<file path="config.mk">
export PLATFORM = ihp-sg13g2
export DESIGN_NAME = heartbeat_monitor
export DESIGN_NICKNAME = d
export VERILOG_FILES = /design/src/rtl/hb_pkg.sv /design/src/rtl/sync_edge.sv /design/src/rtl/heartbeat_monitor.sv
export SDC_FILE = /design/constraint.sdc
export NUM_CORES = 1
export LEC_CHECK = 0
export ABC_AREA = 1
export CAP_MARGIN = 20
export CELL_PAD_IN_SITES_DETAIL_PLACEMENT = 0
export CELL_PAD_IN_SITES_GLOBAL_PLACEMENT = 1
export CORE_UTILIZATION = 53
export CTS_CLUSTER_DIAMETER = 200
export CTS_CLUSTER_SIZE = 8
export DETAILED_ROUTE_END_ITERATION = 10
export DONT_BUFFER_PORTS = 1
export PLACE_DENSITY_LB_ADDON = 0.1
export REMOVE_ABC_BUFFERS = 1
export SLEW_MARGIN = 20
export SYNTH_ARGS = -nofsm -noshare
export SYNTH_HDL_FRONTEND = slang
export SYNTH_SLANG_ARGS = --single-unit
export TNS_END_PERCENT = 5
</file>
<file path="constraint.sdc">
create_clock -name clk -period 4.8 [get_ports clk]
set_input_delay 0.48 -clock clk [delete_from_list [all_inputs] [get_ports clk]]
set_output_delay 0.48 -clock clk [all_outputs]
set_load 0.05 [all_outputs]
</file>
<file path="src/rtl/hb_pkg.sv">
// Shared definitions for the heartbeat monitor: counter widths and FSM state encoding.
package hb_pkg;

  localparam int unsigned CNT_W  = 29;
  localparam int unsigned FCNT_W = 8;

  typedef enum logic [1:0] {
    IDLE  = 2'd0,
    LOCK  = 2'd1,
    ALIVE = 2'd2,
    FAULT = 2'd3
  } hb_state_t;

  // Inclusive unsigned window test used to judge a measured period.
  function automatic logic in_window(input logic [CNT_W-1:0] cnt,
                                     input logic [CNT_W-1:0] lo,
                                     input logic [CNT_W-1:0] hi);
    return (cnt >= lo) && (cnt <= hi);
  endfunction

endpackage

</file>
<file path="src/rtl/sync_edge.sv">
// Two-flop synchronizer for the asynchronous heartbeat plus a registered rising-edge pulse.
module sync_edge (
  input  logic clk,
  input  logic rst_n,
  input  logic hb_in,
  output logic hb_sync,
  output logic hb_rise
);

  logic meta;
  logic sync_d;

  always_ff @(posedge clk or negedge rst_n) begin
    if (!rst_n) begin
      meta    <= 1'b0;
      hb_sync <= 1'b0;
      sync_d  <= 1'b0;
      hb_rise <= 1'b0;
    end else begin
      meta    <= hb_in;
      hb_sync <= meta;
      sync_d  <= hb_sync;
      hb_rise <= hb_sync & ~sync_d;
    end
  end

endmodule

</file>
<file path="src/rtl/heartbeat_monitor.sv">
// Measures the heartbeat period, locks after LOCK_N good periods and flags drift or loss.
module heartbeat_monitor
  import hb_pkg::*;
#(
  parameter logic [CNT_W-1:0] NOM_PERIOD = 29'd500000000,
  parameter logic [CNT_W-1:0] TOL        = 29'd5000000,
  parameter int unsigned      LOCK_N     = 2
) (
  input  logic              clk,
  input  logic              rst_n,
  input  logic              hb_in,
  input  logic              clr,
  output logic              alive,
  output logic              fault,
  output logic              fault_led,
  output logic [CNT_W-1:0]  last_period,
  output logic [FCNT_W-1:0] fault_cnt
);

  localparam int unsigned      GOOD_W = (LOCK_N < 2) ? 1 : $clog2(LOCK_N + 1);
  localparam logic [CNT_W-1:0] P_LO   = NOM_PERIOD - TOL;
  localparam logic [CNT_W-1:0] P_HI   = NOM_PERIOD + TOL;
  localparam logic [CNT_W-1:0] P_TMO  = P_HI + CNT_W'(1);

  logic              hb_sync;
  logic              hb_rise;
  logic [CNT_W-1:0]  cnt;
  logic              good_c;
  logic              timeout_c;
  hb_state_t         state;
  hb_state_t         state_nx;
  logic [GOOD_W-1:0] good_cnt;
  logic [GOOD_W-1:0] good_nx;
  logic              fault_entry_c;

  sync_edge u_sync (
    .clk     (clk),
    .rst_n   (rst_n),
    .hb_in   (hb_in),
    .hb_sync (hb_sync),
    .hb_rise (hb_rise)
  );

  assign good_c        = in_window(cnt, P_LO, P_HI);
  assign timeout_c     = (cnt == P_TMO) && !hb_rise;
  assign fault_entry_c = (state_nx == FAULT) && (state != FAULT);

  // Period counter restarts at 1 on each edge so the captured value is the full edge-to-edge span.
  always_ff @(posedge clk or negedge rst_n) begin
    if (!rst_n) begin
      cnt         <= '0;
      last_period <= '0;
    end else if (hb_rise) begin
      cnt         <= CNT_W'(1);
      last_period <= cnt;
    end else if (cnt != '1) begin
      cnt <= cnt + CNT_W'(1);
    end
  end

  always_ff @(posedge clk or negedge rst_n) begin
    if (!rst_n) begin
      state    <= IDLE;
      good_cnt <= '0;
    end else begin
      state    <= state_nx;
      good_cnt <= good_nx;
    end
  end

  // Edges take precedence over timeout; the first edge after IDLE or FAULT only restarts measurement.
  always_comb begin
    state_nx = state;
    good_nx  = good_cnt;
    unique case (state)
      IDLE: begin
        if (hb_rise) begin
          state_nx = LOCK;
          good_nx  = '0;
        end
      end
      LOCK: begin
        if (hb_rise) begin
          if (!good_c) begin
            good_nx = '0;
          end else if (good_cnt == GOOD_W'(LOCK_N - 1)) begin
            state_nx = ALIVE;
            good_nx  = '0;
          end else begin
            good_nx = good_cnt + GOOD_W'(1);
          end
        end else if (timeout_c) begin
          state_nx = FAULT;
          good_nx  = '0;
        end
      end
      ALIVE: begin
        if (hb_rise ? !good_c : timeout_c) begin
          state_nx = FAULT;
        end
      end
      FAULT: begin
        if (hb_rise) begin
          state_nx = LOCK;
          good_nx  = '0;
        end
      end
      default: begin
        state_nx = IDLE;
        good_nx  = '0;
      end
    endcase
  end

  always_ff @(posedge clk or negedge rst_n) begin
    if (!rst_n) begin
      alive     <= 1'b0;
      fault     <= 1'b0;
      fault_led <= 1'b0;
      fault_cnt <= '0;
    end else begin
      alive     <= (state_nx == ALIVE);
      fault     <= (state_nx == FAULT);
      fault_led <= fault | (alive & hb_sync);
      if (clr) begin
        fault_cnt <= '0;
      end else if (fault_entry_c && (fault_cnt != '1)) begin
        fault_cnt <= fault_cnt + FCNT_W'(1);
      end
    end
  end

endmodule

</file>
==> impl_results.md, run 1 <==
* Outcome: finished with violations
* Failing checks: max-fanout violations
* Highest clock rate at 0.403 GHz
* Initial antenna violation count at 0
* RSZ-0062 raised after global routing: no
* Max Slew Vio Count at 0
* FF/Latch Area at 3770 um^2
* Worst hold path depth at 0
* Reg-to-Reg End: cnt[9]$_DFFE_PN0P_
* Slowest cell delay on critical path at 0.30 ns
* WL final at 10900 um
* Starting density of the core at 54.4%
* R2R depth at 12
* Routed wire length per instance at 23.9 um
* Seq/Total Area, Yosys at 56.8%
* CP max stage cell: nand3_1
* Area Growth Syn to Fin at 6.48%
* TritonCTS Buffers at 17
* Largest net degree at the start of global routing at 78
* Iter 0 DRT Violations at 162
* Tapcell Cnt at 0
* Setup slack at placement at 2.36 ns
* Core area at 12200 um^2
* Setup crit start kind: flop
* Metal3 Routed Length at 4960 um
* Fin util at 57.9%
* CTS Buffer Depth at 2
* Crit path capture type: flop
* DR pass1 iterations at 4
* Worst-Margin Slew at 0.328 ns
* Ranking of synthesized cells by area: dfrbpq_1, nand2_1, nor2_1
* Reg2reg start: cnt[7]$_DFFE_PN0P_
* Post-synth top area share at 56.8%
* Max FO, Critical Path at 8
* Vias in the first global route at 2913
* Flops & latches, synth at 77
* N_diodes at 0
* Post-synth top cells: nand2_1, dfrbpq_1, nor2_1
* GPL Wtd Cong at 0.476
* Cell count after synthesis at 429
* Largest area contributor in the netlist: dfrbpq_1
* Top FF cell, synth: dfrbpq_1
* Fillers at 668
* Antenna Nets Post-Route at 0
* Vias/cell at 6.29
* Yosys Warn Count at 1
* Die area at 21600 um^2
* Final Hold Viols at 0
* Setup TNS at 0 ns
* CP startpoint: cnt[7]$_DFFE_PN0P_
* Post-CTS sizing at 0
* Hold crit path type: input pin to flop
* Fin crit share at 51.7%
* Overall power at 1.42 mW
* Max Cap Viol at 0
* IR drop worst, VDD at 2480 uV
* Area occupied by multi-input gates at 2490 um^2
* Top-count cell post-synth: nand2_1
* Post-route minimum period at 2.48 ns
* HPWL after detailed placement at 7980 um
* Cell Chain, Critical Path: nand2_1 -> nor2_1 -> nand4_1 -> nor3_2 -> nand4_1 -> nor3_2 -> nand4_1 -> nor3_1 -> nand3_1 -> buf_1 -> buf_1 -> nand2_1
* Worst Skew at 0.00253 ns
* Vias at 2855
* Post-route setup slack at 2.32 ns
* Metal2 Wirelength at 5760 um
* P_leak at 354 nW
* Synth unique cells at 20
* Worst Hold Endpoint: u_sync.meta$_DFF_PN0_
* CTS sink count at 77
* Clock latency on the worst-skew pair at 0.34 ns
* WP buf/inv at 2
* Hold buffers post-CTS at 0
* Clock slew at reported path FFs at 0.03 ns
* Die width at 147 um
* Grt ovf at 0
* Rows at 29
* Post-CTS Setup Bufs at 0
* Die height at 147 um
* Critical path required time at 5.01 ns
* CP dominant cell by count: nand4_1
* Max_slew headroom at 86.9%
* IO Port Bufs at 0
* Pwr/cell area at 201 nW/um^2
* Worst hold start: hb_in
* Setup Crit Path Kind: flop to flop
* Setup slack, reg-to-reg at 2.32 ns
* Post-synthesis cell area at 6640 um^2
* Gr usage total at 7.48%
* Fraction of layout cells with a size suffix above 1 at 5.29%
* Data arrival, critical path at 2.70 ns
* Family with the most delay on the worst path: simple AND/OR/NAND/NOR gates
* Global-route wire length before repair at 18300 um
* H-tree depth at 4
* Top-level port count at 44
* Metal4 WL post-DR at 152 um
* Post-Syn Area per Cell at 15.5 um^2
* CTS tree: built
* Nets at 457
* Final setup viols at 0
* Clock root cell: buf_4
* DRC at 0
* Max-fanout violation count at 1
==> placed cells by master, fill, tap and decap left out <==
cell      count
nand2_1      82
dfrbpq_1     77
nor2_1       59
inv_1        52
nand3_1      40
a21oi_1      39
buf_1        17
buf_8        16
nor3_1       15
o21ai_1      11
nand4_1      10
nor2b_1       8
nand2b_1      6
mux2_1        6
nor4_1        5
nand2_2       3
nor3_2        3
a21o_1        2
and2_1        1
inv_2         1
buf_4         1
==> per-layer routing <==
| metal | vias up | share of wire [%] | global-route usage, % |
|---|---|---|---|
| Metal1 | 1515 | - | - |
| Metal2 | 1289 | 53 | 18.7 |
| Metal3 | 51 | 46 | 12.0 |
| Metal4 | 0 | 1.4 | 0 |
| Metal5 | - | 0 | 0 |
==> registers in the layout (all words and copies together) (netlist names) <==
register / count
cnt: 29
u_sync.hb_sync: 1
fault: 1
good_cnt: 2
fault_led: 1
fault_cnt: 8
state: 2
u_sync.sync_d: 1
alive: 1
u_sync.hb_rise: 1
u_sync.meta: 1
last_period: 29
==> how the worst max path moves through the flow <==
stage                                to  slack (ns)  cells after the start
2_1_floorplan  fault_cnt[6]$_DFFE_PN0P_        2.62                      8
3_3_place_gp         cnt[6]$_DFFE_PN0P_        2.48                     12
3_5_place_dp         cnt[3]$_DFFE_PN0P_        2.36                     12
4_1_cts              cnt[3]$_DFFE_PN0P_        2.33                     12
5_1_grt              cnt[8]$_DFFE_PN0P_        1.96                     12
6_report             cnt[9]$_DFFE_PN0P_        2.32                     12
==> per-stage QoR <==
step	hold slack [ns]	area (um^2)	cells
5_1_grt	0.132	7070	454
2_1_floorplan	0.184	6540	417
4_1_cts	0.162	7070	454
3_5_place_dp	0.186	6660	434
6_report	0.172	7070	454
3_3_place_gp	0.185	6660	434
==> cell families after synthesis <==
| group | Yosys count | synth area share, % |
|---|---|---|
| AOI/OAI and AO/OA | 52 | 7.22 |
| buffers and inverters | 62 | 5.66 |
| DFF | 77 | 56.8 |
| muxes | 6 | 1.64 |
| and+or+nand+nor | 232 | 28.7 |
==> final cells by class <==
cell class | count | area share, %
multi-input cells | 290 | 35.2
flip-flops and latches | 77 | 53.4
clock inverters | 3 | 0.231
repair buffers | 17 | 1.75
inverters | 50 | 3.88
clock buffers | 17 | 5.54
==> where the power goes <==
part,internal [mW],switching [mW],total (mW)
combinational,0.0163,0.0267,0.0430
clock,0.253,0.162,0.415
sequential,0.907,0.0562,0.963
total,1.18,0.245,1.42
Note: power is estimated with default switching activity, not from simulation.
==> run 2: changes to the inputs <==
--- a/config.mk
+++ b/config.mk
@@ -9,7 +9,7 @@
 export CAP_MARGIN = 20
 export CELL_PAD_IN_SITES_DETAIL_PLACEMENT = 0
 export CELL_PAD_IN_SITES_GLOBAL_PLACEMENT = 1
-export CORE_UTILIZATION = 53
+export CORE_UTILIZATION = 44
 export CTS_CLUSTER_DIAMETER = 200
 export CTS_CLUSTER_SIZE = 8
 export DETAILED_ROUTE_END_ITERATION = 10
==> constraint.sdc (replaced) <==
create_clock -name clk -period 2.2 [get_ports clk]
set_input_delay 0.22 -clock clk [delete_from_list [all_inputs] [get_ports clk]]
set_output_delay 0.22 -clock clk [all_outputs]
set_load 0.05 [all_outputs]
==> run 2 against run 1 <==
Effect of this change:
- the run ends with negative hold slack, max-fanout violations unresolved
- design area grew 2.9%
- via count decreased by 0.18%
- hold slack got worse by 0.18 ns
- critical path depth did not move
- first-iteration DRC count is 4.9% lower
- global-route usage decreased by 0.68 points
==> impl_results.md, run 2 (synthesized netlist as in run 1, its figures left out) <==
* Post-CTS sizing at 0 (unchanged)
* Setup slack, reg-to-reg at 0.21 ns (-2.10 ns)
* Reg-to-Reg End: cnt[15]$_DFFE_PN0P_
* Power share of the clock group at 29.3% (about the same)
* Post-route minimum period at 1.99 ns (-0.496 ns)
* Sequential share of power at 67.3% (-0.5 points)
* Highest clock rate at 0.503 GHz (+25%)
* DRC at 0 (unchanged)
* Antenna Nets Post-Route at 0 (unchanged)
* Final setup viols at 0 (unchanged)
* Vias at 2850 (-0.18%)
* Outcome: finished with violations
* Fin crit share at 90.3% (+39 points)
* Final Hold Viols at 22 (+22)
* Clock root cell: buf_4
* Most frequent cells in the layout: nand2_1, dfrbpq_1, nor2_1, inv_1, nand3_1
* N_diodes at 0 (unchanged)
* Fin util at 49.1% (-8.8 points)
* Gate power share at 3.4% (+0.4 points)
* Reg2reg start: cnt[1]$_DFFE_PN0P_
* CTS sink count at 77 (unchanged)
* Clock slew at reported path FFs at 0.03 ns (about the same)
* Pint at 2.57 mW (+120%)
* Rows at 32 (+10%)
* Die height at 158 um (+7.4%)
* Max FO, Critical Path at 7 (-1)
* Starting density of the core at 44.8% (-9.5 points)
* TritonCTS Buffers at 17 (unchanged)
* Worst Skew at 0.00786 ns (+0.00533 ns)
* Failing checks: negative hold slack, max-fanout violations
* Max Cap Viol at 0 (unchanged)
* Sw frac at 17.5% (+0.27 points)
* Vias/cell at 6.05 (-3.8%)
* Tapcell Cnt at 0 (unchanged)
* Nets at 474 (+3.7%)
* Regs by FF count: cnt: 29 flops, last_period: 29 flops, fault_cnt: 8 flops
* DR pass1 iterations at 4 (unchanged)
* Metal2 Wirelength at 6330 um (+9.9%)
* Hold crit path type: input pin to async pin
* Non-filler cells, final at 471 (+3.7%)
* Max_slew headroom at 87.8% (+0.90 points)
* CTS Buffer Depth at 2 (unchanged)
* Critical path required time at 2.41 ns (-2.60 ns)
* Min Hold Slack at -0.00945 ns (-0.181 ns)
* Routed wire length per instance at 24.8 um (+3.5%)
* Die area at 24900 um^2 (+15%)
* CP startpoint: cnt[1]$_DFFE_PN0P_
* GPL Wtd Cong at 0.470 (-1.3%)
* Largest net degree at the start of global routing at 78 (unchanged)
* Fraction of layout cells with a size suffix above 1 at 5.73% (+0.45 points)
* Setup crit start kind: flop
* Grt ovf at 0 (unchanged)
* Iter 0 DRT Violations at 154 (-4.9%)
* DP Cell Count at 439 (+1.2%)
* Gr usage total at 6.80% (-0.68 points)
* Metal3 Routed Length at 5280 um (+6.4%)
* R2R depth at 12 (unchanged)
* Leading cell type in the layout, fill and taps excluded: nand2_1
* Core area at 14800 um^2 (+21%)
* P_leak at 500 nW (+41%)
* Overall power at 3.12 mW (+120%)
* Initial antenna violation count at 0 (unchanged)
* Clock latency on the worst-skew pair at 0.34 ns (about the same)
* WL final at 11700 um (+7.4%)
* HPWL after detailed placement at 8340 um (+4.4%)
* IR drop worst, VDD at 6890 uV (+180%)
* Data arrival, critical path at 2.20 ns (-0.50 ns)
* IO Port Bufs at 0 (unchanged)
* Global-route wire length before repair at 19200 um (+5.0%)
* Setup Crit Path Kind: flop to flop
* Metal4 WL post-DR at 70 um (-54%)
* Crit path capture type: flop
* Pwr/cell area at 429 nW/um^2 (+110%)
* Top-level port count at 44 (unchanged)
* Vias in the first global route at 3021 (+3.7%)
* CTS tree: built
* Max-fanout violation count at 1 (unchanged)
* Area Growth Syn to Fin at 9.59%
* Max Slew Vio Count at 0 (unchanged)
* Die width at 158 um (+7.4%)
* Psw at 0.546 mW (+120%)
* Worst-Margin Slew at 0.305 ns (-0.0226 ns)
* H-tree depth at 4 (unchanged)
[run 2: layer usage]
metal   global-route usage [%]  vias to the layer above  part of all wire [%]
Metal3                    11.0                       20                    45
Metal4                       0                        0                  0.60
Metal1                       -                     1544                     -
Metal5                       0                        -                     0
Metal2                    16.8                     1286                    54
[run 2: repair_timing]
action                                  CTS  global route
hold buffers                              3             5
endpoints found under the setup margin    0            21
setup buffers                             0             4
endpoints found under the hold margin     3             6
[run 2: how the worst max path moves through the flow]
stage	cells after the start	slack (ns)	end
2_1_floorplan	8	0.02	fault_cnt[6]$_DFFE_PN0P_
3_3_place_gp	11	0.25	cnt[21]$_DFFE_PN0P_
3_5_place_dp	11	0.15	cnt[15]$_DFFE_PN0P_
4_1_cts	11	0.13	cnt[15]$_DFFE_PN0P_
5_1_grt	12	-0.04	cnt[15]$_DFFE_PN0P_
6_report	12	0.21	cnt[15]$_DFFE_PN0P_
[run 2: area by class of cell]
class | instances | area [um^2]
Fill cell | 878 | 7530
Sequential cell | 77 | 3770
Multi-Input combinational cell | 290 | 2490
Clock buffer | 17 | 392
Timing Repair Buffer | 34 | 330
Inverter | 50 | 274
Clock inverter | 3 | 16.3
[run 2: metrics by stage]
| stage | setup slack, ns | cell area [um^2] | setup TNS (ns) |
|---|---|---|---|
| after floorplan | 0.0210 | 6540 | 0 |
| after global placement | 0.246 | 6710 | 0 |
| after detailed placement | 0.153 | 6710 | 0 |
| after CTS | 0.134 | 7160 | 0 |
| after global routing | -0.0415 | 7280 | -0.240 |
| final | 0.213 | 7280 | 0 |
[run 2: power by group through the flow]
stage          Combinational [mW]  Clock [mW]  Sequential (mW)
3_5_place_dp               0.0941           0             2.12
4_1_cts                    0.0983       0.940             2.10
3_3_place_gp               0.0924           0             2.12
6_report                    0.105       0.914             2.10
2_1_floorplan              0.0648           0             2.12
5_1_grt                     0.121       0.998             2.11
[run 2: worst max-delay path: stages, from the launching register on]
cell and delay, ns:
dfrbpq_1 0.20, nand2_2 0.09, nor3_2 0.10, nand4_1 0.21
nor3_2 0.21, nand4_1 0.15, buf_2 0.12, nor3_2 0.09
nand4_1 0.13, nor3_1 0.11, nand3_1 0.19, buf_1 0.20
nand2_1 0.06
==> run 3: changes to the inputs <==
--- a/config.mk
+++ b/config.mk
@@ -9,8 +9,9 @@
 export CAP_MARGIN = 20
 export CELL_PAD_IN_SITES_DETAIL_PLACEMENT = 0
 export CELL_PAD_IN_SITES_GLOBAL_PLACEMENT = 1
-export CORE_UTILIZATION = 44
-export CTS_CLUSTER_DIAMETER = 200
+export CORE_UTILIZATION = 45
+export CTS_BUF_LIST = sg13g2_buf_4
+export CTS_CLUSTER_DIAMETER = 60
 export CTS_CLUSTER_SIZE = 8
 export DETAILED_ROUTE_END_ITERATION = 10
 export DONT_BUFFER_PORTS = 1
==> run 3 against run 2 <==
Effect of this change:
- worst setup slack improved by 0.039 ns
- non-clock buffer count fell by 6
- highest routed layer is now Metal5
- critical endpoint is now cnt[9]$_DFFE_PN0P_
- global-route usage barely moved
- hold slack improved by 0.044 ns
- routed wire length fell by 2.0%
- critical path depth did not move
- via count fell by 0.28%
- core utilization rose by 0.41 points
- cell count fell by 1.3%
- fmax rose by 2.0%
- clock-buffer cell count did not move
- the run ends with max-fanout violations unresolved
==> impl_results.md, run 3 (synthesized netlist as in run 1, its figures left out) <==
* Outcome: finished with violations
* Failing checks: max-fanout violations
* Fillers at 841 (-4.2%)
* IO Port Bufs at 0 (unchanged)
* Highest Signal Layer: Metal5
* Grt ovf at 0 (unchanged)
* TritonCTS Buffers at 17 (unchanged)
* Setup crit start kind: flop
* Metal2 Wirelength at 5820 um (-8.1%)
* H-tree depth at 4 (unchanged)
* GPL Wtd Cong at 0.472 (+0.53%)
* Top-level port count at 44 (unchanged)
* Rows at 31 (-3.1%)
* CTS Buffer Depth at 2 (unchanged)
* Worst-Margin Slew at 0.298 ns (-0.00735 ns)
* Routed wire length per instance at 24.6 um (-0.73%)
* CTS tree: built
* Fin util at 49.6% (+0.41 points)
* Starting density of the core at 46.8% (+2.0 points)
* HPWL after detailed placement at 8310 um (-0.25%)
* Largest net degree at the start of global routing at 78 (unchanged)
* Regs by FF count: cnt: 29 flops, last_period: 29 flops, fault_cnt: 8 flops
* Setup Crit Path Kind: flop to flop
* Max-fanout violation count at 1 (unchanged)
* Final Hold Viols at 0 (-100%)
* Reg-to-Reg End: cnt[9]$_DFFE_PN0P_
* Global-route wire length before repair at 19100 um (-0.64%)
* Die height at 156 um (-0.87%)
* Post-CTS sizing at 0 (unchanged)
* Metal3 Routed Length at 5390 um (+2.2%)
* Post-route minimum period at 1.95 ns (-0.0392 ns)
* CTS sink count at 77 (unchanged)
* Post-DP Area at 6700 um^2 (about the same)
* Nets at 468 (-1.3%)
* Setup slack, reg-to-reg at 0.25 ns (+0.04 ns)
* Pwr/cell area at 397 nW/um^2 (-7.4%)
* Fin crit share at 88.5% (-1.8 points)
* R2R depth at 12 (unchanged)
* Antenna Nets Post-Route at 0 (unchanged)
* Area Growth Syn to Fin at 5.79%
* Max Cap Viol at 0 (unchanged)
* Min Hold Slack at 0.0346 ns (+0.0440 ns)
* Clock latency on the worst-skew pair at 0.29 ns (-0.05 ns)
* Gr usage total at 6.84% (+0.036 points)
* Highest clock rate at 0.513 GHz (+2.0%)
* Max_slew headroom at 88.1% (+0.29 points)
* Reg2reg start: cnt[7]$_DFFE_PN0P_
* Metal4 WL post-DR at 202 um (+190%)
* Critical path required time at 2.37 ns (-0.04 ns)
* Max Slew Vio Count at 0 (unchanged)
* RSZ-0062 raised after global routing: no
* Data arrival, critical path at 2.12 ns (-0.08 ns)
* Max FO, Critical Path at 8 (+1)
* P_leak at 470 nW (-6.0%)
* Vias in the first global route at 3086 (+2.2%)
* Iter 0 DRT Violations at 121 (-21%)
* Vias/cell at 6.11 (+1.0%)
* Setup TNS at 0 ns (unchanged)
* IR drop worst, VDD at 6510 uV (-5.6%)
* Clock slew at reported path FFs at 0.04 ns (about the same)
* Die area at 24500 um^2 (-1.7%)
* Leading cell type in the layout, fill and taps excluded: nand2_1
* Crit path capture type: flop
* Worst Skew at 0.00983 ns (+0.00197 ns)
* Vias at 2842 (-0.28%)
* Clock root cell: buf_4
* Most frequent cells in the layout: nand2_1, dfrbpq_1, nor2_1, inv_1, nand3_1
* Core area at 14200 um^2 (-4.3%)
* Design area at 7020 um^2 (-3.5%)
* DRC at 0 (unchanged)
* Initial antenna violation count at 0 (unchanged)
* N_diodes at 0 (unchanged)
* WL final at 11400 um (-2.0%)
* Final setup viols at 0 (unchanged)
* Fraction of layout cells with a size suffix above 1 at 5.38% (-0.36 points)
* Tapcell Cnt at 0 (unchanged)
* DR pass1 iterations at 4 (unchanged)
* Die width at 156 um (-0.87%)
* Hold crit path type: input pin to async pin
[run 3: area by class of cell]
cell class / count / area [um^2] / area share (%)
multi-input combinational: 290 / 2490 / 35.5
clock buffer: 17 / 247 / 3.51
timing repair buffer: 28 / 223 / 3.18
clock inverter: 3 / 16.3 / 0.232
sequential: 77 / 3770 / 53.7
inverter: 50 / 274 / 3.90
[run 3: repair_timing]
item                                    CTS  global route
setup buffers                             0             3
endpoints found under the hold margin     2             0
endpoints found under the setup margin    0            21
hold buffers                              2             0
[run 3: worst max path at each step]
stage                                   from                       end  depth (start not counted)
finish                    cnt[7]$_DFFE_PN0P_        cnt[9]$_DFFE_PN0P_                         12
global route              cnt[7]$_DFFE_PN0P_        cnt[9]$_DFFE_PN0P_                         12
CTS                       cnt[7]$_DFFE_PN0P_        cnt[9]$_DFFE_PN0P_                         11
detailed placement        cnt[7]$_DFFE_PN0P_        cnt[9]$_DFFE_PN0P_                         11
global placement          cnt[1]$_DFFE_PN0P_        cnt[7]$_DFFE_PN0P_                         11
floorplan           u_sync.hb_rise$_DFF_PN0_  fault_cnt[6]$_DFFE_PN0P_                          8
[run 3: metrics by stage]
| stage | total power, mW | std cells | setup slack [ns] |
|---|---|---|---|
| 2_1_floorplan | 2.18 | 417 | 0.0210 |
| 3_3_place_gp | 2.22 | 440 | 0.250 |
| 3_5_place_dp | 2.22 | 440 | 0.146 |
| 4_1_cts | 2.82 | 462 | 0.122 |
| 5_1_grt | 2.89 | 465 | 0.00116 |
| 6_report | 2.79 | 465 | 0.252 |
[run 3: worst max-delay path, cell delays in order, from the launching register on]
cell,delay [ns]
dfrbpq_1,0.23
nand2_1,0.06
nor2_1,0.10
nand4_1,0.21
nor3_2,0.20
nand4_1,0.15
buf_2,0.11
nor3_2,0.09
nand4_1,0.14
nor3_1,0.11
nand3_1,0.17
buf_1,0.21
nand2_1,0.06
[run 3: metal layers]
layer	track usage, %	up-vias
Metal1	-	1534
Metal2	15.9	1265
Metal3	11.7	41
Metal4	0.112	2
Metal5	0	-
[run 3: power breakdown]
| part | switching [mW] | internal (mW) |
|---|---|---|
| Sequential | 0.124 | 1.97 |
| Clock | 0.311 | 0.285 |
| Combinational | 0.0573 | 0.0375 |
